The PDK used here is ASAP7 with modified .lib files: the timing, capacitance and power values were changed, while the .lef, .gds and wire RC files are unchanged. All results below are for the modified .lib, and differ from what the original PDK gives.

## config.mk

```make
export PLATFORM = asap7
export DESIGN_NAME = mmio_timer_flat
export DESIGN_NICKNAME = d
export VERILOG_FILES = /design/src/rtl/mmio_timer_if.sv /design/src/rtl/mmio_timer.sv /design/src/flat_wrapper.sv
export SDC_FILE = /design/constraint.sdc
export NUM_CORES = 1
export LEC_CHECK = 0
export ABC_CLOCK_PERIOD_IN_PS = 450
export BUFFER_PORTS_ARGS = -buffer_cell BUFx2_ASAP7_75t_R
export CORE_ASPECT_RATIO = 0.7
export CORE_UTILIZATION = 30
export CORNER = TC
export DETAILED_ROUTE_END_ITERATION = 6
export PLACE_DENSITY_LB_ADDON = 0.3
export SYNTH_ARGS = -nofsm -noshare
export SYNTH_HDL_FRONTEND = slang
export SYNTH_SLANG_ARGS = --single-unit
export TC_NLDM_LIB_FILES = /design/modified/asap7sc7p5t_AO_RVT_TT_nldm_211120.lib /design/modified/asap7sc7p5t_INVBUF_RVT_TT_nldm_220122.lib /design/modified/asap7sc7p5t_OA_RVT_TT_nldm_211120.lib /design/modified/asap7sc7p5t_SIMPLE_RVT_TT_nldm_211120.lib /design/modified/asap7sc7p5t_SEQ_RVT_TT_nldm_220123.lib
export TNS_END_PERCENT = 10
```

## constraint.sdc

```tcl
# times in ps, capacitances in fF
create_clock -name clk_100M -period 450 [get_ports clk_100M]
set_input_delay 90 -clock clk_100M [delete_from_list [all_inputs] [get_ports clk_100M]]
set_output_delay 90 -clock clk_100M [all_outputs]
set_load 1 [all_outputs]
```

## src/rtl/mmio_timer_if.sv

```systemverilog
// CPU data-memory bus as seen by the timer: address, write strobe and data in;
// registered read data and window hit out.
interface mmio_timer_if;
  logic [31:0] mem_addr;
  logic        wr_en;
  logic [31:0] w_data;
  logic [31:0] r_data;
  logic        rd_hit;

  modport master (output mem_addr, wr_en, w_data, input r_data, rd_hit);
  modport slave  (input mem_addr, wr_en, w_data, output r_data, rd_hit);
endinterface

```

## src/rtl/mmio_timer.sv

```systemverilog
// Memory-mapped countdown timer: prescaler, 32-bit down-counter, sticky expiry and level irq.
// Optional CAPTURE register at offset 0x14 when MMIO_TIMER_CAPTURE_EN is defined.
module mmio_timer #(
  parameter logic [31:0] BASE_ADDR = 32'hFFFF_0000,
  parameter int unsigned PRESC_W   = 16
) (
  input  logic        clk_100M,
  input  logic        rst,
  input  logic        clk_en,
  mmio_timer_if.slave bus,
  output logic        irq
);

  typedef enum logic [2:0] {
    OFF_CTRL   = 3'd0,
    OFF_LOAD   = 3'd1,
    OFF_COUNT  = 3'd2,
    OFF_STATUS = 3'd3,
    OFF_PRESC  = 3'd4,
    OFF_CAPT   = 3'd5
  } off_e;

  localparam logic [PRESC_W-1:0] PSC_ONE = 1;

  logic               hit, wr, rd, tick, expire;
  logic [2:0]         offset;
  logic [31:0]        rdata_mux;
  logic               unused_addr_bits;

  logic [2:0]         ctrl_q, ctrl_d;
  logic [31:0]        load_q, load_d;
  logic [31:0]        count_q, count_d;
  logic               exp_q, exp_d;
  logic [PRESC_W-1:0] presc_q, presc_d;
  logic [PRESC_W-1:0] psc_q, psc_d;
  logic [31:0]        r_data_q, r_data_d;
  logic               rd_hit_q, rd_hit_d;
  logic               irq_q, irq_d;
`ifdef MMIO_TIMER_CAPTURE_EN
  logic [31:0]        capture_q, capture_d;
`endif

  assign hit              = (bus.mem_addr[31:5] == BASE_ADDR[31:5]);
  assign offset           = bus.mem_addr[4:2];
  assign wr               = hit & bus.wr_en;
  assign rd               = hit & ~bus.wr_en;
  assign unused_addr_bits = ^bus.mem_addr[1:0];

  assign tick   = ctrl_q[0] && (psc_q == presc_q);
  assign expire = tick && (count_q == '0);

  always_comb begin
    rdata_mux = '0;
    case (offset)
      OFF_CTRL:   rdata_mux = {29'd0, ctrl_q};
      OFF_LOAD:   rdata_mux = load_q;
      OFF_COUNT:  rdata_mux = count_q;
      OFF_STATUS: rdata_mux = {31'd0, exp_q};
      OFF_PRESC:  rdata_mux = 32'(presc_q);
`ifdef MMIO_TIMER_CAPTURE_EN
      OFF_CAPT:   rdata_mux = capture_q;
`endif
      default:    rdata_mux = '0;
    endcase
  end

  always_comb begin
    ctrl_d   = ctrl_q;
    load_d   = load_q;
    count_d  = count_q;
    exp_d    = exp_q;
    presc_d  = presc_q;
    psc_d    = psc_q;
`ifdef MMIO_TIMER_CAPTURE_EN
    capture_d = capture_q;
`endif

    if (!ctrl_q[0] || tick) psc_d = '0;
    else                    psc_d = psc_q + PSC_ONE;

    // Tick updates first so that a same-cycle CPU write overrides them below.
    if (tick) begin
      if (count_q != '0)  count_d = count_q - 32'd1;
      else if (ctrl_q[1]) count_d = load_q;
      else                ctrl_d[0] = 1'b0;
    end

    if (wr) begin
      case (offset)
        OFF_CTRL:   ctrl_d  = bus.w_data[2:0];
        OFF_LOAD:   load_d  = bus.w_data;
        OFF_COUNT:  count_d = bus.w_data;
        OFF_STATUS: if (bus.w_data[0]) exp_d = 1'b0;
        OFF_PRESC: begin
          presc_d = bus.w_data[PRESC_W-1:0];
          psc_d   = '0;
        end
`ifdef MMIO_TIMER_CAPTURE_EN
        OFF_CAPT:   capture_d = count_q;
`endif
        default: ;
      endcase
    end

    if (expire) exp_d = 1'b1;

    r_data_d = rd ? rdata_mux : '0;
    rd_hit_d = rd;
    irq_d    = exp_d & ctrl_d[2];
  end

  always_ff @(posedge clk_100M or posedge rst) begin
    if (rst) begin
      ctrl_q    <= '0;
      load_q    <= '0;
      count_q   <= '0;
      exp_q     <= 1'b0;
      presc_q   <= '0;
      psc_q     <= '0;
      r_data_q  <= '0;
      rd_hit_q  <= 1'b0;
      irq_q     <= 1'b0;
`ifdef MMIO_TIMER_CAPTURE_EN
      capture_q <= '0;
`endif
    end else if (clk_en) begin
      ctrl_q    <= ctrl_d;
      load_q    <= load_d;
      count_q   <= count_d;
      exp_q     <= exp_d;
      presc_q   <= presc_d;
      psc_q     <= psc_d;
      r_data_q  <= r_data_d;
      rd_hit_q  <= rd_hit_d;
      irq_q     <= irq_d;
`ifdef MMIO_TIMER_CAPTURE_EN
      capture_q <= capture_d;
`endif
    end
  end

  assign bus.r_data = r_data_q;
  assign bus.rd_hit = rd_hit_q;
  assign irq        = irq_q;

endmodule

```

## src/flat_wrapper.sv

```systemverilog
// flat-port wrapper written by rule: the top's interface ports become plain ports
module mmio_timer_flat 
#(
  parameter logic [31:0] BASE_ADDR = 32'hFFFF_0000,
  parameter int unsigned PRESC_W   = 16
)
  (clk_100M, rst, clk_en, irq, bus_mem_addr, bus_wr_en, bus_w_data, bus_r_data, bus_rd_hit);
  mmio_timer_if bus_i ();
  input  logic clk_100M;
  input  logic rst;
  input  logic clk_en;
  output logic irq;
  input wire logic [$bits(bus_i.mem_addr)-1:0] bus_mem_addr;
  input wire logic [$bits(bus_i.wr_en)-1:0] bus_wr_en;
  input wire logic [$bits(bus_i.w_data)-1:0] bus_w_data;
  output wire logic [$bits(bus_i.r_data)-1:0] bus_r_data;
  output wire logic [$bits(bus_i.rd_hit)-1:0] bus_rd_hit;
  assign bus_i.mem_addr = bus_mem_addr;
  assign bus_i.wr_en = bus_wr_en;
  assign bus_i.w_data = bus_w_data;
  assign bus_r_data = bus_i.r_data;
  assign bus_rd_hit = bus_i.rd_hit;
  mmio_timer #(.BASE_ADDR(BASE_ADDR), .PRESC_W(PRESC_W)) u_core (.clk_100M(clk_100M), .rst(rst), .clk_en(clk_en), .bus(bus_i), .irq(irq));
endmodule
```

## asap7_excerpts/config.mk

```make
# From asap7/config.mk (excerpt)
# The design's config.mk overrides what is set with ?=.
export DONT_USE_CELLS          = *x1p*_ASAP7* *xp*_ASAP7*
export DONT_USE_CELLS          += SDF* ICG*
export PLACE_DENSITY ?= 0.60
export MIN_ROUTING_LAYER       ?= M2
export MIN_CLK_ROUTING_LAYER   ?= M4
export MAX_ROUTING_LAYER       ?= M7
```

## asap7_excerpts/tech.lef

```lef
# From asap7/lef/asap7_tech_1x_201209.lef (excerpt)
LAYER M2
  TYPE ROUTING ;
  DIRECTION HORIZONTAL ;
  WIDTH 0.018 ;
  PITCH 0.045 0.036 ;
END M2
LAYER M3
  TYPE ROUTING ;
  DIRECTION VERTICAL ;
  PITCH 0.036 ;
  WIDTH 0.018 ;
END M3
LAYER M4
  TYPE ROUTING ;
  DIRECTION HORIZONTAL ;
  PITCH 0.048 ;
  WIDTH 0.024 ;
END M4
LAYER M5
  TYPE ROUTING ;
  DIRECTION VERTICAL ;
  PITCH 0.048 ;
  WIDTH 0.024 ;
END M5
LAYER M6
  TYPE ROUTING ;
  DIRECTION HORIZONTAL ;
  PITCH 0.064 ;
  WIDTH 0.032 ;
END M6
LAYER M7
  TYPE ROUTING ;
  DIRECTION VERTICAL ;
  PITCH 0.064 ;
  WIDTH 0.032 ;
  TYPE ROUTING ;
  DIRECTION VERTICAL ;
END M7
# From asap7/lef/asap7sc7p5t_28_R_1x_220121a.lef (excerpt)
SITE asap7sc7p5t
  CLASS CORE ;
  SIZE 0.054 BY 0.270 ;
END asap7sc7p5t
```

## asap7_excerpts/setRC.tcl

```tcl
# From asap7/setRC.tcl (excerpt)
# Resistance in kohm and capacitance in fF, per um of wire. Final timing uses extracted values instead.
set_layer_rc -layer M2 -resistance 4.62311E-02 -capacitance 1.84542E-01
set_layer_rc -layer M3 -resistance 3.63251E-02 -capacitance 1.53955E-01
set_layer_rc -layer M4 -resistance 2.03083E-02 -capacitance 1.89434E-01
set_layer_rc -layer M5 -resistance 1.93005E-02 -capacitance 1.71593E-01
set_layer_rc -layer M6 -resistance 1.18619E-02 -capacitance 1.76146E-01
set_layer_rc -layer M7 -resistance 1.25311E-02 -capacitance 1.47030E-01
set_wire_rc -signal -resistance 3.23151E-02 -capacitance 1.73323E-01
set_wire_rc -clock -resistance 5.13971E-02 -capacitance 1.44549E-01
```

## asap7_excerpts/modified/cells.lib

```liberty
/* modified .lib (not the original values) */
/* An excerpt, not the whole library; the values are the modified ones that the flow read. Cells:
   for some kinds of gate, the type with the most instances after synthesis. Some cells of the worst
   setup path after layout are included. Delay tables are given for some arcs of that path, cut to
   the rows and columns near its slews and loads. The other tables are samples, cut to their first
   index points. All files have the units and conditions of the first. Everything else is left out.
   */
/* /design/modified/asap7sc7p5t_AO_RVT_TT_nldm_211120.lib (modified) */
library (asap7sc7p5t_AO_RVT_TT_nldm_211120) {
  delay_model : table_lookup;
  capacitive_load_unit (1,ff);
  leakage_power_unit : "1pW";
  time_unit : "1ps";
  voltage_unit : "1V";
  nom_voltage : 0.7;
  lu_table_template (delay_template_7x7_x1) {
    variable_1 : input_net_transition;
    variable_2 : total_output_net_capacitance;
  }
  power_lut_template (power_template_7x7_x1) {
    variable_1 : input_transition_time;
    variable_2 : total_output_net_capacitance;
  }
  cell (AO21x2_ASAP7_75t_R) {
    area : 0.10206;
    pin (Y) {
      direction : output;
      function : "(A1 * A2) + (B)";
      max_capacitance : 92.16;
      timing () {
        related_pin : "A2";
        timing_sense : positive_unate;
        timing_type : combinational;
        cell_fall (delay_template_7x7_x1) {
          index_1 ("10, 20, 40");
          index_2 ("2.88, 5.76, 11.52");
          values ( \
            "21.3209, 25.6341, 33.0597", \
            "23.5963, 27.8847, 35.4515", \
            "28.0485, 32.3219, 39.908" \
          );
        }
      }
    }
    pin (A1) {
      direction : input;
      capacitance : 0.550776;
    }
    pin (A2) {
      direction : input;
      capacitance : 0.566082;
    }
    pin (B) {
      direction : input;
      capacitance : 0.566722;
    }
  }
  cell (AO22x1_ASAP7_75t_R) {
    area : 0.13122;
    leakage_power () {
      value : 62.5147;
    }
    pin (Y) {
      direction : output;
      function : "(A1 * A2) + (B1 * B2)";
      max_capacitance : 46.08;
      internal_power () {
        related_pin : "B2";
        when : "(!A1 * !A2 * B1)";
        rise_power (power_template_7x7_x1) {
          index_1 ("5, 10, 20");
          index_2 ("0.72, 1.44, 2.88");
          values ( \
            "0.115161, 0.119881, 0.124348", \
            "0.112021, 0.116259, 0.120826", \
            "0.106714, 0.109503, 0.113745" \
          );
        }
      }
    }
    pin (A1) {
      direction : input;
      capacitance : 0.369553;
    }
    pin (A2) {
      direction : input;
      capacitance : 0.40449;
    }
    pin (B1) {
      direction : input;
      capacitance : 0.392963;
    }
    pin (B2) {
      direction : input;
      capacitance : 0.419208;
    }
  }
}
/* /design/modified/asap7sc7p5t_INVBUF_RVT_TT_nldm_220122.lib (modified) */
library (asap7sc7p5t_INVBUF_RVT_TT_nldm_211120) {
  lu_table_template (delay_template_7x7_x1) {
    variable_1 : input_net_transition;
    variable_2 : total_output_net_capacitance;
  }
  cell (BUFx2_ASAP7_75t_R) {
    area : 0.0729;
    leakage_power () {
      value : 133.697;
    }
    pin (Y) {
      direction : output;
      function : "A";
      max_capacitance : 92.16;
    }
    pin (A) {
      direction : input;
      capacitance : 0.646478;
    }
  }
  cell (BUFx3_ASAP7_75t_R) {
    area : 0.08748;
    pin (Y) {
      direction : output;
      function : "A";
      max_capacitance : 92.16;
      timing () {
        related_pin : "A";
        timing_sense : positive_unate;
        timing_type : combinational;
        cell_rise (delay_template_7x7_x1) {
          index_1 ("40, 80, 160, 320");
          index_2 ("5.76, 11.52, 23.04");
          values ( \
            "20.3676, 25.3436, 35.0146", \
            "24.9216, 29.9015, 39.5905", \
            "31.0994, 36.0906, 45.7463", \
            "39.1095, 44.2535, 53.8433" \
          );
        }
      }
    }
    pin (A) {
      direction : input;
      capacitance : 0.761804;
    }
  }
  cell (INVx1_ASAP7_75t_R) {
    area : 0.04374;
    leakage_power () {
      value : 29.6721;
    }
    pin (Y) {
      direction : output;
      function : "!A";
      max_capacitance : 46.08;
      timing () {
        related_pin : "A";
        timing_sense : negative_unate;
        timing_type : combinational;
        cell_rise (delay_template_7x7_x1) {
          index_1 ("5, 10");
          index_2 ("0.72, 1.44, 2.88");
          values ( \
            "3.72986, 5.31428, 8.41077", \
            "4.69765, 6.27259, 9.34897" \
          );
        }
      }
    }
    pin (A) {
      direction : input;
      capacitance : 0.675722;
    }
  }
}
/* /design/modified/asap7sc7p5t_OA_RVT_TT_nldm_211120.lib (modified) */
library (asap7sc7p5t_OA_RVT_TT_nldm_211120) {
  lu_table_template (delay_template_7x7_x1) {
    variable_1 : input_net_transition;
    variable_2 : total_output_net_capacitance;
  }
  cell (OA21x2_ASAP7_75t_R) {
    area : 0.10206;
    leakage_power () {
      value : 106.693;
    }
    pin (Y) {
      direction : output;
      function : "(A1 * B) + (A2 * B)";
      max_capacitance : 92.16;
      timing () {
        related_pin : "A1";
        timing_sense : positive_unate;
        timing_type : combinational;
        cell_rise (delay_template_7x7_x1) {
          index_1 ("10, 20, 40");
          index_2 ("1.44, 2.88, 5.76");
          values ( \
            "14.6585, 17.0475, 21.1916", \
            "16.8043, 19.157, 23.3084", \
            "20.4235, 22.827, 26.9672" \
          );
        }
      }
    }
    pin (A1) {
      direction : input;
      capacitance : 0.809839;
    }
    pin (A2) {
      direction : input;
      capacitance : 0.853941;
    }
    pin (B) {
      direction : input;
      capacitance : 0.836075;
    }
  }
}
/* /design/modified/asap7sc7p5t_SIMPLE_RVT_TT_nldm_211120.lib (modified) */
library (asap7sc7p5t_SIMPLE_RVT_TT_nldm_211120) {
  lu_table_template (delay_template_7x7_x1) {
    variable_1 : input_net_transition;
    variable_2 : total_output_net_capacitance;
  }
  power_lut_template (power_template_7x7_x1) {
    variable_1 : input_transition_time;
    variable_2 : total_output_net_capacitance;
  }
  cell (AND3x1_ASAP7_75t_R) {
    area : 0.08748;
    leakage_power () {
      value : 60.456;
    }
    pin (Y) {
      direction : output;
      function : "(A * B * C)";
      max_capacitance : 46.08;
      timing () {
        related_pin : "B";
        timing_sense : positive_unate;
        timing_type : combinational;
        cell_rise (delay_template_7x7_x1) {
          index_1 ("20, 40, 80, 160");
          index_2 ("1.44, 2.88, 5.76");
          values ( \
            "22.8605, 27.7576, 36.7367", \
            "25.9167, 30.8884, 39.9214", \
            "30.3725, 35.4375, 44.6065", \
            "36.5939, 41.7418, 50.9701" \
          );
        }
      }
    }
    pin (A) {
      direction : input;
      capacitance : 0.807964;
    }
    pin (B) {
      direction : input;
      capacitance : 0.757631;
    }
    pin (C) {
      direction : input;
      capacitance : 0.756637;
    }
  }
  cell (AND4x1_ASAP7_75t_R) {
    area : 0.10206;
    pin (Y) {
      direction : output;
      function : "(A * B * C * D)";
      max_capacitance : 46.08;
      timing () {
        related_pin : "D";
        timing_sense : positive_unate;
        timing_type : combinational;
        cell_rise (delay_template_7x7_x1) {
          index_1 ("10, 20, 40");
          index_2 ("2.88, 5.76, 11.52");
          values ( \
            "31.6448, 40.9818, 58.5555", \
            "32.8205, 42.1517, 59.7396", \
            "34.8574, 44.2097, 61.8052" \
          );
        }
      }
    }
    pin (A) {
      direction : input;
      capacitance : 0.814629;
    }
    pin (B) {
      direction : input;
      capacitance : 0.756954;
    }
    pin (C) {
      direction : input;
      capacitance : 0.752546;
    }
    pin (D) {
      direction : input;
      capacitance : 0.777857;
    }
  }
  cell (NAND2x1_ASAP7_75t_R) {
    area : 0.08748;
    leakage_power () {
      value : 53.8289;
    }
    pin (Y) {
      direction : output;
      function : "(!A) + (!B)";
      max_capacitance : 46.08;
      internal_power () {
        related_pin : "B";
        rise_power (power_template_7x7_x1) {
          index_1 ("5, 10");
          index_2 ("0.72, 1.44, 2.88");
          values ( \
            "0.153177, 0.15927, 0.164205", \
            "0.147151, 0.151925, 0.157447" \
          );
        }
      }
    }
    pin (A) {
      direction : input;
      capacitance : 1.00999;
    }
    pin (B) {
      direction : input;
      capacitance : 1.01014;
    }
  }
  cell (NAND2x2_ASAP7_75t_R) {
    area : 0.1458;
    pin (Y) {
      direction : output;
      function : "(!A) + (!B)";
      max_capacitance : 92.16;
      timing () {
        related_pin : "B";
        timing_sense : negative_unate;
        timing_type : combinational;
        cell_fall (delay_template_7x7_x1) {
          index_1 ("20, 40, 80");
          index_2 ("5.76, 11.52");
          values ( \
            "18.2388, 26.6022", \
            "23.8048, 33.5863", \
            "30.7334, 44.1894" \
          );
        }
      }
    }
    pin (A) {
      direction : input;
      capacitance : 1.96049;
    }
    pin (B) {
      direction : input;
      capacitance : 2.08031;
    }
  }
  cell (NOR2x1_ASAP7_75t_R) {
    area : 0.08748;
    leakage_power () {
      value : 52.5202;
    }
    pin (Y) {
      direction : output;
      function : "(!A * !B)";
      max_capacitance : 46.08;
      timing () {
        related_pin : "A";
        timing_sense : negative_unate;
        timing_type : combinational;
        cell_rise (delay_template_7x7_x1) {
          index_1 ("5, 10");
          index_2 ("0.72, 1.44");
          values ( \
            "8.26157, 10.759", \
            "9.60001, 12.1172" \
          );
        }
      }
    }
    pin (A) {
      direction : input;
      capacitance : 1.49203;
    }
    pin (B) {
      direction : input;
      capacitance : 1.5156;
    }
  }
  cell (OR3x1_ASAP7_75t_R) {
    area : 0.08748;
    leakage_power () {
      value : 80.0171;
    }
    pin (Y) {
      direction : output;
      function : "(A) + (B) + (C)";
      max_capacitance : 46.08;
      timing () {
        related_pin : "A";
        timing_sense : positive_unate;
        timing_type : combinational;
        cell_rise (delay_template_7x7_x1) {
          index_1 ("5, 10");
          index_2 ("0.72, 1.44");
          values ( \
            "8.24891, 10.1463", \
            "9.28785, 11.1816" \
          );
        }
      }
    }
    pin (A) {
      direction : input;
      capacitance : 0.573764;
    }
    pin (B) {
      direction : input;
      capacitance : 0.53647;
    }
    pin (C) {
      direction : input;
      capacitance : 0.536748;
    }
  }
  cell (TIEHIx1_ASAP7_75t_R) {
    area : 0.04374;
    leakage_power () {
      value : 0.596246;
    }
    pin (H) {
      direction : output;
      function : "1";
    }
  }
  cell (XNOR2x2_ASAP7_75t_R) {
    area : 0.16038;
    leakage_power () {
      value : 165.576;
    }
    pin (Y) {
      direction : output;
      function : "(A * B) + (!A * !B)";
      max_capacitance : 92.16;
      timing () {
        related_pin : "A";
        timing_sense : positive_unate;
        timing_type : combinational;
        when : "B";
        cell_rise (delay_template_7x7_x1) {
          index_1 ("5, 10");
          index_2 ("1.44, 2.88, 5.76");
          values ( \
            "22.791, 26.6373, 33.2426", \
            "23.9926, 27.8385, 34.4451" \
          );
        }
      }
    }
    pin (A) {
      direction : input;
      capacitance : 1.22555;
    }
    pin (B) {
      direction : input;
      capacitance : 1.18484;
    }
  }
}
/* /design/modified/asap7sc7p5t_SEQ_RVT_TT_nldm_220123.lib (modified) */
library (asap7sc7p5t_SEQ_RVT_TT_nldm_220123) {
  lu_table_template (delay_template_7x7) {
    variable_1 : input_net_transition;
    variable_2 : total_output_net_capacitance;
  }
  power_lut_template (passive_power_template_7x1) {
    variable_1 : input_transition_time;
  }
  cell (DFFASRHQNx1_ASAP7_75t_R) {
    area : 0.37908;
    leakage_power () {
      value : 184.675;
    }
    pin (QN) {
      direction : output;
      function : "IQN";
      max_capacitance : 46.08;
      timing () {
        related_pin : "CLK";
        timing_sense : non_unate;
        timing_type : rising_edge;
        cell_rise (delay_template_7x7) {
          index_1 ("5, 10");
          index_2 ("2.88, 5.76, 11.52");
          values ( \
            "48.1012, 58.5404, 76.5064", \
            "49.3805, 59.8204, 77.7866" \
          );
        }
      }
    }
    pin (CLK) {
      direction : input;
      capacitance : 0.583253;
      internal_power () {
        when : "(!D * !RESETN * !SETN * !QN)";
        rise_power (passive_power_template_7x1) {
          index_1 ("5, 10, 20");
          values ( \
            "0.293715, 0.290519, 0.285151" \
          );
        }
      }
    }
    pin (D) {
      direction : input;
      capacitance : 0.707716;
    }
    pin (RESETN) {
      direction : input;
      capacitance : 0.932135;
    }
    pin (SETN) {
      direction : input;
      capacitance : 1.36011;
    }
    ff (IQN,IQNN) {
      clear : "!SETN";
      clocked_on : "CLK";
      next_state : "!D";
      preset : "!RESETN";
    }
  }
}
```

# results with the modified .lib
* Word level (Yosys, flattened, before mapping) *
Cells that the tools add are included.

storage, ports and cells
  flip-flop bits (word level) = 134
  output and inout bits = 34
  word-level logic and storage cells = 51

operators by class
  $add $sub $neg = 2
  equal/unequal tests = 6
  muxes and demuxes = 19
  bitwise gates (word level) = 4
  reduce and logical (&&, ||, !) cells = 10

operators with widths
  cell                                                 count
  2-to-1 mux 32 bit                                    6
  one-hot mux 32 bit (5 select lines)                  1
  2-to-1 mux 16 bit                                    3
  logical NOT 32 bit                                   1
  nonzero test 32 bit                                  1
  subtractor 32 x 1 -> 32 bit, second input constant   1
  equality test 27 bit, second input constant          1
  adder 16 x 1 -> 16 bit, second input constant        1
  equality test 16 bit                                 1
  AND reduction 3 bit                                  3
  2-to-1 mux 1 bit                                     7
  equality test 3 x 2 -> 1 bit, second input constant  2
  2-to-1 mux 3 bit                                     2
  AND 1 bit                                            3
  equality test 3 x 1 -> 1 bit, second input constant  1
  equality test 3 bit, second input constant           1
  logical NOT 3 bit                                    1
  logical AND 1 bit                                    2
  logical NOT 1 bit                                    1
  logical OR 1 bit                                     1
  NOT 1 bit                                            1

* Logic depth before layout (Yosys ltp) *
  depth in word-level cells = 6
  mapped depth = 10
  mapped depth without buffers = 7

* Worst setup path before layout *
No wires, ideal clock.

  path type = input -> register
  start point = input port clk_en
  end point = register u_core.psc_q[15]
  library setup time = 13.7 ps
  arrival time = 313.2 ps
  required time = 436.3 ps
  slack = 123.1 ps
  stages on the path = 10
  path buffers = 3
  cells stage by stage = BUFx3 INVx2 OR5x1 BUFx2 OR5x1 BUFx2 OR5x1 OR4x1 XOR2x2 AND2x2

RTL lines
  element               line                text
  from (decl)           flat_wrapper.sv:11  input logic clk_en;
  to (signal assigned)  mmio_timer.sv:132   psc_q <= psc_d;
  to (decl)             mmio_timer.sv:35    logic [PRESC_W-1:0] psc_q, psc_d;

* Worst setup path in the final report *
  start point = register u_core.count_q[10]
  end point = register u_core.count_q[0]

between the ends
  longest elaborated chain between the ends = 5

RTL lines
  element                  line               text
  from (decl)              mmio_timer.sv:32   logic [31:0] count_q, count_d;
  from (signal assigned)   mmio_timer.sv:129  count_q <= count_d;
  nonzero test 32 bit (*)  mmio_timer.sv:83   if (count_q != '0) count_d = count_q - 32'd1;
  2-to-1 mux 32 bit (*)    mmio_timer.sv:83
  2-to-1 mux 32 bit (*)    mmio_timer.sv:82   if (tick) begin
  2-to-1 mux 32 bit        mmio_timer.sv:89   case (offset)
  2-to-1 mux 32 bit (*)    mmio_timer.sv:88   if (wr) begin

Mark *: on every way between the ends. The rest lies on a longest branch, timed or not.
A chain may end at the register's enable or synchronous reset.

* The excerpt's cells in the synthesized netlist *
instances and area
  library cell      count  total area (um^2)
  DFFASRHQNx1       134    50.797
  NAND2x1           88     7.698
  INVx1             87     3.805
  OA21x2            73     7.450
  AO22x1            58     7.611
  BUFx2             52     3.791
  AND3x1            38     3.324
  AND4x1            33     3.368
  XNOR2x2           24     3.849
  OR3x1             20     1.750
  NOR2x1            11     0.962
  BUFx3             8      0.700
  NAND2x2           3      0.437
  AO21x2            1      0.102
  TIEHIx1           1      0.044
  other types (25)  221    26.098
  all cells         852    121.787

* Worst setup path after layout, arc by arc *
Extracted parasitics: loads include the wires, and delays are computed at the effective capacitance, not at the whole load.

launch
  path type = register -> register
  clock arrival at the launching flip-flop = 54.4 ps

arcs
  library cell  arc        edge in and out  wire delay to the input (ps)  slew at the input (ps)  load (fF)  cell delay (ps)
  DFFASRHQNx1   CLK to QN  rise to rise     0.0                           8.1                     6.50       60.9
  AND4x1        B to Y     rise to rise     1.6                           53.8                    2.65       36.3
  AND4x1        D to Y     rise to rise     0.3                           24.6                    10.65      56.7
  AND3x1        B to Y     rise to rise     1.4                           79.8                    2.97       35.6
  NAND2x2       B to Y     rise to fall     0.2                           25.5                    7.14       21.4
  AO21x2        A2 to Y    fall to fall     1.3                           32.7                    3.10       26.7
  NAND2x2       B to Y     fall to rise     0.2                           13.0                    20.82      49.7
  BUFx3         A to Y     rise to rise     2.1                           125.0                   9.19       30.5
  OA21x2        A1 to Y    rise to rise     2.1                           23.1                    0.83       16.4

end of the path
  arrival time = 397.6 ps
  required time = 487.3 ps
  slack = 89.7 ps

# results with the modified .lib
==> impl_metrics.json <==
{
  "status": "finished clean",
  "place_hpwl_um": 2340,
  "worst_slew_pin_slew_ps": 247,
  "drtAntennaViolNets": 0,
  "finalSetupTns_ps": 0,
  "power_frac_seq": 0.361,
  "path_buf_inv": 1,
  "fin_crit_ps": 360,
  "dp_cells": 1162,
  "cts_hold_buf": 0,
  "drive_gt1_frac": 0.295,
  "critical_path_arrival_ps": 398,
  "crit_chain": "AND4x1, AND4x1, AND3x1, NAND2x2, AO21x2, NAND2x2, BUFx3, OA21x2",
  "p_sw_frac": 0.322,
  "die_h_um": 18.9,
  "synth.cell_area_um2": 122,
  "cts_sinks": 134,
  "syn_to_final_growth_pct": 17.5,
  "clk_latency_ps": 55,
  "fin_crit_sh": 0.801,
  "end_kind": "flip-flop",
  "wl_m2_um": 1480,
  "maxSlewViolCount": 0,
  "final_cell_mix": "DFFASRHQNx1, TIEHIx1, BUFx2",
  "required_ps": 487,
  "nets": 1125,
  "clockRootBuffer": "BUFx8",
  "multiInputGateArea_um2": 61.9,
  "firstDrtPassIters": 4,
  "fmax_mhz": 2780,
  "cts_made_buffers": 17,
  "htreeDepth": 4,
  "clock_power_share": 0.512,
  "setup_viol": 0,
  "antenna_cells": 0,
  "start_kind": "flip-flop",
  "synth.avg_cell_area_um2": 0.143,
  "post-cts-setup-buffers": 0,
  "drtIter0Drc": 310,
  "internal_power_w": 0.000657,
  "dieWidth_um": 26.1,
  "clkTransAtPathRegs_ps": 12,
  "place.gp.congestion": 0.586,
  "grt_pass1_vias": 8113,
  "finalNonFillerCells": 1194,
  "wl_m3_um": 1410,
  "start_util": 0.303,
  "ys_seq_area_frac": 0.417,
  "wl_per_cell_um": 2.81,
  "vias": 9497,
  "m4WireLength_um": 390,
  "slowest_delay_ps": 61,
  "drc": 0,
  "rsz0062_at_grt": "false",
  "crit_type": "reg2reg",
  "hold_violations": 0,
  "grt_pass1_wl_um": 4940,
  "clockBufferDepth": 2,
  "p_sw_w": 0.000312,
  "combPwrFrac": 0.127,
  "power_density_nw_per_um2": 6780,
  "slew_headroom": 0.229,
  "cts_resized": 0,
  "grt_usage": 0.0826,
  "p_leak_nw": 81.4,
  "cp_slowest_cell": "DFFASRHQNx1",
  "wl_um": 3360,
  "tritoncts": "built",
  "row_count": 62,
  "skew_ps": 7.47,
  "synth_cell_types": 40,
  "io_pins": 102,
  "crit_fanout": 13,
  "ys_seq_elements": 134,
  "die_area_um2": 492,
  "viasPerCell": 7.95,
  "syn-instance-count": 852,
  "regArea_um2": 50.8,
  "fillers": 1922,
  "drv_cap": 0,
  "critPathTopFamily": "simple AND/OR/NAND/NOR gates",
  "hold_path_class": "reg2reg",
  "grt_max_degree": 79,
  "peakVddDrop_mv": 3.57,
  "yosys_warnings": 1,
  "overflow": 0,
  "core_um2": 402,
  "io_buffer_count": 99
}
-- metrics by stage --
| step | utilization | setup WS [ps] | instance area (um^2) | total power, W | hold slack (ps) |
|---|---|---|---|---|---|
| 2_1_floorplan | - | 114 | 128 | 0.000450 | 48.3 |
| 3_3_place_gp | 0.336 | 102 | 135 | 0.000476 | 48.6 |
| 3_5_place_dp | 0.336 | 99.6 | 135 | 0.000477 | 48.9 |
| 4_1_cts | 0.356 | 94.7 | 143 | 0.000973 | 48.2 |
| 5_1_grt | 0.356 | 80.5 | 143 | 0.000994 | 49.2 |
| 6_report | 0.356 | 89.7 | 143 | 0.000970 | 48.6 |
-- flip-flops by register name, indices dropped and copies added, names as in the netlist --
name and flops:
u_core.bus.r_data 32, u_core.count_q 32, u_core.ctrl_q 3, u_core.psc_q 16, u_core.presc_q 16, u_core.exp_q 1, u_core.load_q 32, u_core.irq 1
u_core.bus.rd_hit 1
-- cell usage after synthesis (all sizes together) --
master / instances / area, um^2
AND2: 24 / 2.10
OA211: 20 / 2.33
TIEHI: 1 / 0.0437
DFFASRHQN: 134 / 50.8
AO21: 37 / 3.25
OA22: 2 / 0.292
OA21: 73 / 7.45
OAI22: 36 / 5.25
AOI22: 3 / 0.437
OR4: 11 / 1.12
NAND2: 91 / 8.14
OA33: 1 / 0.146
XNOR2: 24 / 3.85
XOR2: 5 / 0.802
AO32: 12 / 1.40
NOR3: 1 / 0.160
AOI21: 12 / 1.40
AO33: 1 / 0.146
NOR2: 11 / 0.962
AO221: 3 / 0.437
OR5: 5 / 0.583
OR3: 20 / 1.75
INV: 88 / 3.86
AND4: 34 / 3.48
AOI211: 2 / 0.350
OR2: 6 / 0.525
AO22: 58 / 7.61
AND5: 14 / 1.98
BUF: 65 / 5.22
NAND3: 6 / 0.962
AND3: 39 / 3.43
OAI21: 13 / 1.52
-- cell families after synthesis --
logic type / share of synthesized area
buffers and inverters: 0.0746
flip-flops: 0.417
other: 0.000359
AO/OA/AOI/OAI: 0.263
AND/OR/NAND/NOR: 0.207
XOR/XNOR: 0.0382
-- layout make-up --
cell class,instances,share of cell area
timing repair buffer,118,0.0629
multi-input combinational,564,0.432
inverter,88,0.0272
sequential,134,0.355
clock inverter,9,0.00540
clock buffer,23,0.0507
tie,134,0.0410
tap,124,0.0253
-- final timing paths --
path / slack [ps] / depth (start not counted) / to / start
worst max-delay path: 90 / 8 / u_core.count_q[0] / u_core.count_q[10]
worst min-delay path: 49 / 2 / u_core.bus.r_data[3] / u_core.bus.r_data[3]
worst max register to register: 90 / 8 / u_core.count_q[0] / u_core.count_q[10]
worst min register to register: 49 / 2 / u_core.bus.r_data[3] / u_core.bus.r_data[3]
max in group asynchronous: 265 / 3 / u_core.presc_q[0] / rst
min in group asynchronous: 50 / 2 / u_core.bus.r_data[19] / rst
-- worst min-delay path: stages, from the launching register on --
cell and delay [ps]:
DFFASRHQNx1 38, INVx1 5, AO22x1 15
-- routing by layer --
| layer | vias up | part of all wire | GRT usage |
|---|---|---|---|
| M1 | 3332 | - | - |
| M4 | 71 | 0.12 | 0.0337 |
| M5 | 4 | 0.024 | 0.0207 |
| M2 | 5458 | 0.44 | 0.223 |
| M7 | - | 0 | 0 |
| M6 | 2 | 0 | 0 |
| M3 | 630 | 0.42 | 0.134 |
-- power by group through the flow --
stage	registers [W]	clock network, W	logic [W]
finish	0.000350	0.000496	0.000123
global route	0.000352	0.000514	0.000129
CTS	0.000350	0.000500	0.000123
detailed placement	0.000355	0	0.000122
global placement	0.000354	0	0.000122
floorplan	0.000349	0	0.000101
Power figures use the tool's default switching activity.
